File: config.mk
export PLATFORM = asap7
export DESIGN_NAME = fsm_pattern_sequencer
export DESIGN_NICKNAME = d
export VERILOG_FILES = /design/src/rtl/fsm_pattern_sequencer.sv
export SDC_FILE = /design/constraint.sdc
export NUM_CORES = 1
export LEC_CHECK = 0
export ABC_AREA = 1
export BUFFER_PORTS_ARGS = -buffer_cell BUFx2_ASAP7_75t_R
export CORE_MARGIN = 1
export CORE_UTILIZATION = 31
export CORNER = BC
export CTS_CLUSTER_DIAMETER = 8
export DETAILED_ROUTE_END_ITERATION = 16
export PLACE_DENSITY = 0.52
export SYNTH_ARGS = -nofsm -noshare
export SYNTH_HDL_FRONTEND = slang
export SYNTH_SLANG_ARGS = --single-unit
export TNS_END_PERCENT = 5
File: constraint.sdc
# times in ps, capacitances in fF
create_clock -name clk -period 150 [get_ports clk]
set_input_delay 30 -clock clk [delete_from_list [all_inputs] [get_ports clk]]
set_output_delay 30 -clock clk [all_outputs]
set_load 1 [all_outputs]
File: src/rtl/fsm_pattern_sequencer.sv
// Drives an LEN-bit pattern MSB-first into a downstream Moore FSM and records its y response per bit.
// Optional abort input enabled by defining SEQ_ABORT_EN.
module fsm_pattern_sequencer #(
   parameter int LEN = 8,
   parameter int CW  = $clog2(LEN+1)
) (
   input  logic           clk,
   input  logic           rst,
   input  logic           start,
   input  logic [LEN-1:0] pattern,
`ifdef SEQ_ABORT_EN
   input  logic           abort,
`endif
   output logic           w,
   output logic           fsm_rst,
   input  logic           y,
   output logic           busy,
   output logic           done,
   output logic [CW-1:0]  hit_count,
   output logic [LEN-1:0] hit_map
);

   localparam int IW = $clog2(LEN);

   typedef enum logic [2:0] {S_IDLE, S_CLEAR, S_SHIFT, S_DRAIN, S_DONE} state_t;

   state_t         r_state;
   logic [LEN-1:0] r_pat;
   logic [IW-1:0]  r_idx;
   logic [IW-1:0]  r_smp_idx;
   logic           r_smp_vld;
   logic           r_w;
   logic           r_fsm_rst;
   logic           r_busy;
   logic           r_done;
   logic [CW-1:0]  r_hit_count;
   logic [LEN-1:0] r_hit_map;
   logic [IW-1:0]  w_idx_dn;

   assign w_idx_dn = r_idx - IW'(1);

   always_ff @(posedge clk or negedge rst) begin
      if (!rst) begin
         r_state     <= S_IDLE;
         r_pat       <= '0;
         r_idx       <= '0;
         r_smp_idx   <= '0;
         r_smp_vld   <= 1'b0;
         r_w         <= 1'b0;
         r_fsm_rst   <= 1'b0;
         r_busy      <= 1'b0;
         r_done      <= 1'b0;
         r_hit_count <= '0;
         r_hit_map   <= '0;
      end else begin
         r_done    <= 1'b0;
         r_fsm_rst <= 1'b0;
         r_smp_vld <= 1'b0;
         // y in this cycle reflects the bit driven in the previous SHIFT cycle
         if (r_smp_vld && y) begin
            r_hit_map[r_smp_idx] <= 1'b1;
            r_hit_count          <= r_hit_count + CW'(1);
         end
         case (r_state)
            S_IDLE: begin
               if (start) begin
                  r_pat       <= pattern;
                  r_hit_count <= '0;
                  r_hit_map   <= '0;
                  r_fsm_rst   <= 1'b1;
                  r_busy      <= 1'b1;
                  r_w         <= 1'b0;
                  r_state     <= S_CLEAR;
               end
            end
            S_CLEAR: begin
               r_idx   <= IW'(LEN-1);
               r_w     <= r_pat[LEN-1];
               r_state <= S_SHIFT;
            end
            S_SHIFT: begin
               r_smp_vld <= 1'b1;
               r_smp_idx <= r_idx;
               if (r_idx == '0) begin
                  r_w     <= 1'b0;
                  r_state <= S_DRAIN;
               end else begin
                  r_idx <= w_idx_dn;
                  r_w   <= r_pat[w_idx_dn];
               end
            end
            S_DRAIN: begin
               r_busy  <= 1'b0;
               r_done  <= 1'b1;
               r_state <= S_DONE;
            end
            S_DONE:  r_state <= S_IDLE;
            default: r_state <= S_IDLE;
         endcase
`ifdef SEQ_ABORT_EN
         // the sample taken in the abort cycle is still kept
         if (abort && r_busy) begin
            r_state   <= S_IDLE;
            r_w       <= 1'b0;
            r_busy    <= 1'b0;
            r_done    <= 1'b0;
            r_fsm_rst <= 1'b0;
            r_smp_vld <= 1'b0;
         end
`endif
      end
   end

   assign w         = r_w;
   assign fsm_rst   = r_fsm_rst;
   assign busy      = r_busy;
   assign done      = r_done;
   assign hit_count = r_hit_count;
   assign hit_map   = r_hit_map;

endmodule

======== Yosys cells after proc, flatten, opt, wreduce, memory -nomap -nowiden ========
Cells that the tools add are included.
storage, ports and cells
  register bits after elaboration ......... 34
  bits of input ports ..................... 12
  output and inout port bits .............. 16
  word-level logic and storage cells ...... 59
cells by class
  add/sub/neg operators ................... 2
  magnitude comparators ................... 3
  eq/ne operators ......................... 6
  muxes and demuxes ....................... 24
  bitwise logic cells ..................... 1
  reductions and logical operators ........ 12
operator list
  cell                                                               number
  two-way mux 8 bit                                                  3
  two-way mux 4 bit                                                  3
  one-hot mux 3 bit (4 select lines)                                 1
  AND reduction 2 bit                                                5
  two-way mux 1 bit                                                  9
  two-way mux 3 bit                                                  3
  < comparator 3 x 4 -> 1 bit, second input constant                 2
  bitwise OR 8 bit                                                   1
  equality test 3 x 2 -> 1 bit, second input constant                2
  logical NOT 3 bit                                                  2
  inequality test 2 bit, second input constant                       3
  one-hot mux 3 bit (2 select lines)                                 1
  adder 4 x 1 -> 4 bit, second input constant                        1
  nonzero test 2 bit                                                 2
  binary-select mux 1 bit (select 3 bit)                             1
  demux 1 bit (select 3 bit)                                         1
  equality test 3 x 1 -> 1 bit, second input constant                1
  greater-or-equal comparator 3 x 1 -> 1 bit, second input constant  1
  one-hot mux 1 bit (3 select lines)                                 1
  nonzero test 3 bit                                                 1
  subtractor 3 x 1 -> 3 bit, second input constant                   1
  logical AND 1 bit                                                  2
  one-hot mux 1 bit (2 select lines)                                 1

======== Logic depth before layout (Yosys ltp) ========
  word-level depth ........................ 8
  gate-level depth with buffers ........... 7
  depth with buffers taken out ............ 6

======== Worst setup path after synthesis ========
No wires, ideal clock.
  path type ............................... register to register
  start point ............................. register r_state[2]
  end point ............................... register r_hit_map[0], in the netlist hit_map[0]
  arrival ................................. 140.4 ps
  path slack .............................. -5.0 ps
  stages on the path, launching flop included .. 5
  cell sequence ........................... DFFASRHQNx1 -> AND3x4 -> NAND2x2 -> BUFx3 -> OA21x2
between the ends
  cells in the longest elaborated chain, start to end .. 2
ends and longest elaborated chain
  what                           line  source
  start, declared                27    state_t r_state;
  start signal, assigned         44    r_state <= S_IDLE;
  start signal, assigned         73    r_state <= S_CLEAR;
  start signal, assigned         79    r_state <= S_SHIFT;
  logical NOT 3 bit              64    case (r_state)
  two-way mux 8 bit              64
  end signal, assigned           54    r_hit_map <= '0;
  end signal, assigned by index  61    r_hit_map[r_smp_idx] <= 1'b1;
  end signal, assigned           69    r_hit_map <= '0;
  end, declared                  37    logic [LEN-1:0] r_hit_map;
Every way passes these cells.
A chain may end at the register's enable or synchronous reset.

======== Final worst setup path ========
  start point ............................. register r_state[1]
  end point ............................... register r_smp_idx[0]
between the ends
  cells in the longest elaborated chain, start to end .. 1
ends and longest elaborated chain
  what                          line  source
  equality test 3 x 2 -> 1 bit  64
  end signal, assigned          83    r_smp_idx <= r_idx;
  end, declared                 30    logic [IW-1:0] r_smp_idx;
Every way passes these cells.

==> results by group <==
Drt
  • # DRC: 0
  • Wire length per cell: 1.21 µm
  • Final ANT Viol Nets: 0
  • DRT iter0 DRCs: 12
  • Initial DRT Pass Iterations: 2
  • Via count: 1556
  • Vias per inst: 5.04
  • WL final: 373 µm

Final layout
  • Net count, final: 256
  • Area Growth Syn to Fin: 29.8%
  • Final core utilization: 41.4%
  • Register area: 12.9 µm²
  • Diodes inserted: 0
  • Share of cells above drive strength 1: 30.2%
  • Multi-input logic area: 9.24 µm²
  • Number of fill cells: 420

Critical path
  • Worst reg2reg setup slack: 1 ps
  • Cells on worst reg2reg path: 5
  • Worst Path Required: 175 ps
  • Max incr delay on CP: 53 ps
  • End of the worst register-to-register path: r_smp_idx[0]$_DFFE_PN0P_
  • Startpoint types: flop
  • Cell Chain, Critical Path: INVx1, NAND2x2, BUFx3, NOR2x1, AO21x1
  • Critical Path AT: 174 ps
  • Crit. End Element: flop
  • CP max FO: 7
  • Slowest CP cell: DFFASRHQNx1
  • WS Path Type: flop to flop
  • Reg2reg start: r_state[1]$_DFFE_PN0P_

Die
  • Ports: 28
  • Die ar.: 118 µm²
  • Std cell rows: 32
  • Height of the die: 10.8 µm
  • Initial Utilization: 31.9%
  • Core area: 76.0 µm²
  • DIE WIDTH: 10.8 µm

STA
  • Worst Hold Slack: 2.54 ps
  • Unrepaired setup endpoints after global routing: true
  • Worst slew pin tran: 110 ps
  • Max-slew violations: 0
  • Final hold violation count: 0
  • Fmax: 6710 MHz
  • Final WS setup: 0.973 ps
  • Clock period minus worst slack: 149 ps
  • Fin crit share: 99.4%
  • Clock skew: 3.55 ps
  • # setup viols final: 0
  • Slew HR: 65.7%

Synth
  • Post-synth top cells: INVx1 (35), DFFASRHQNx1 (34), NOR2x1 (18)
  • XOR/XNOR share of the synthesized area: 0.662%
  • Yosys top cell by area: DFFASRHQNx1
  • Syn Inst Count: 166
  • Area share of fa/ha/maj cells after synthesis: 0%
  • Yosys Warn Count: 1
  • Cell Area, Synth: 24.2 µm²
  • Post-synthesis async set-or-reset flop share: 100%
  • Simple-gate portion of the synthesized area: 22.9%
  • Distinct cells, synth: 26
  • Top cells by area, synth: DFFASRHQNx1 (53%), NOR2x1 (6.5%), INVx1 (6.3%), AO21x1 (4.7%), AND3x1 (4.3%)
  • Seq/Total Area, Yosys: 53.2%
  • Avg Cell Area, Syn: 0.146 µm²
  • Count leader, synth: INVx1
  • Compound-Gate Fraction of Synth Area: 14.6%
  • Ys flop type: DFFASRHQNx1
  • Largest family of logic cells by synthesized area: simple AND/OR/NAND/NOR gates
  • Flops & latches, synth: 34
  • Share of the synthesized area in the top cell type: 53.2%

Pwr
  • LEAKAGE: 14.8 nW
  • Sw frac: 38.2%
  • Clk network pwr share: 14.2%
  • Sequential power share: 36.2%
  • Int Pwr: 1.04 mW
  • Comb pwr share: 49.6%
  • Pwr dens: 53700 mW/mm²
  • Maximum VDD drop: 10.7 mV
  • Switching pwr: 646 µW

Global routing
  • All-Layer GR Usage: 4.27%
  • Global-route wire length before repair: 650 µm
  • Largest net degree at the start of global routing: 35
  • Total gr overflow: 0
  • Vias in the first global route: 1497

Clock network
  • CTS tree: built
  • # clock sinks: 34
  • Clock Pin Slew Worst Setup and Hold Paths: 23 ps
  • Clock root buffer: BUFx2
  • Clk buf depth: 2
  • Worst skew pair latency: 38 ps
  • CTS Buf Count: 5
  • H-tree levels: 2

Min path
  • Hold Crit Class: primary input to flop
  • Worst hold endpoint: r_pat[5]$_DFFE_PN0P_
  • Hold wc startpoint: pattern[5]
  • Hold path cells: 2

Flow run
  • Max cap viols: 0

Run status
  • Status: finished clean

Placement
  • Hpwl dp: 290 µm
  • I/O Buffers: 27
  • Placer Congestion: 0.490
  • Pre-CTS setup slack: 1.04 ps
[cell usage in the layout, fill, tap and decap left out]
cell type | synthesis | final
AOI211x1 | 1 | 1
TIEHIx1 | 1 | 34
BUFx6f | 1 | 3
NOR2x1 | 18 | 18
AND2x4 | 2 | 2
AOI21x1 | 4 | 4
BUFx8 | 0 | 1
DFFASRHQNx1 | 34 | 34
BUFx12 | 0 | 1
OAI21x1 | 7 | 7
NOR2x2 | 3 | 3
AND3x1 | 12 | 12
AO21x1 | 13 | 13
AND2x2 | 2 | 2
NAND2x1 | 4 | 4
AND3x4 | 1 | 1
NAND3x1 | 1 | 1
XNOR2x2 | 1 | 1
INVx3 | 1 | 1
INVx2 | 1 | 3
NAND2x2 | 2 | 2
INVx1 | 35 | 33
BUFx3 | 2 | 11
OR2x2 | 1 | 1
BUFx2 | 1 | 34
OA21x2 | 8 | 8
AO22x1 | 1 | 1
AND4x1 | 9 | 9
[power by group through the flow]
stage	combinational, mW	sequential, mW	clock [mW]
final	0.839	0.613	0.240
after global routing	0.885	0.622	0.257
after CTS	0.848	0.613	0.247
after detailed placement	0.831	0.626	0
after global placement	0.828	0.626	0
after floorplan	0.643	0.610	0
[repair_timing]
item | CTS | global route
gates resized for setup | 0 | 2
hold endpoints to repair | 0 | 1
pin swaps | 1 | 1
endpoints found under the setup margin | 5 | 10
hold buffers | 0 | 1
gates cloned | 0 | 0
setup buffers | 2 | 0
[routing by layer]
layer	vias to the layer above	share of wire (%)	global-route usage (%)	wire length, µm
M1	645	-	-	-
M2	843	40	9.13	149
M3	55	49	8.23	181
M4	13	8.3	2.31	31
M5	0	2.9	1.32	11
M6	0	0	0	0
M7	-	0	0	0
[state kept, by name, indices dropped and copies added (netlist names)]
register	flops
busy	1
done	1
fsm_rst	1
hit_count	4
hit_map	8
r_idx	3
r_pat	8
r_smp_idx	3
r_smp_vld	1
r_state	3
w	1
[critical path: cells and delay by family (launching register included)]
kind	cells	cell delay (ps)
AOI/OAI and AO/OA	1	14
buffers and inverters	2	41
DFF	1	53
and+or+nand+nor	2	27
[layout make-up]
cell class | count | area share [%]
repair buffers | 42 | 10.9
clock buffers | 8 | 2.69
multi-input cells | 90 | 29.4
flip-flops and latches | 34 | 41.0
well taps | 64 | 5.93
tie cells | 34 | 4.73
inverters | 37 | 5.38
[worst max-delay path by stage]
stage,endpoint,slack (ps),from,depth (start not counted)
final,r_smp_idx[0]$_DFFE_PN0P_,1,r_state[1]$_DFFE_PN0P_,5
after global routing,r_smp_idx[0]$_DFFE_PN0P_,-5,r_state[1]$_DFFE_PN0P_,5
after CTS,w$_DFFE_PN0P_,0.5,r_idx[0]$_DFFE_PN0P_,5
after detailed placement,r_smp_idx[0]$_DFFE_PN0P_,1,r_state[1]$_DFFE_PN0P_,5
after global placement,r_smp_idx[0]$_DFFE_PN0P_,3,r_state[1]$_DFFE_PN0P_,5
after floorplan,hit_map[0]$_DFF_PN0_,-5,r_state[2]$_DFFE_PN0P_,4
[cells by family (layout without fill, tap and decap cells)]
kind of cell / after synthesis / count (layout)
AOI/OAI and AO/OA: 34 / 34
xor gates and xnor gates: 1 / 1
buffers and inverters: 41 / 87
DFF: 34 / 34
other: 1 / 34
and+or+nand+nor: 55 / 55
[metrics by stage]
stage          cell area (µm²)  setup TNS [ps]  power (mW)  cells
6_report                  31.5               0        1.69    309
5_1_grt                   31.5           -23.1        1.76    309
3_5_place_dp              30.3               0        1.46    298
4_1_cts                   31.4               0        1.71    308
3_3_place_gp              30.3               0        1.45    298
2_1_floorplan             25.7           -47.3        1.25    199
(Power assumes the default switching activity.)
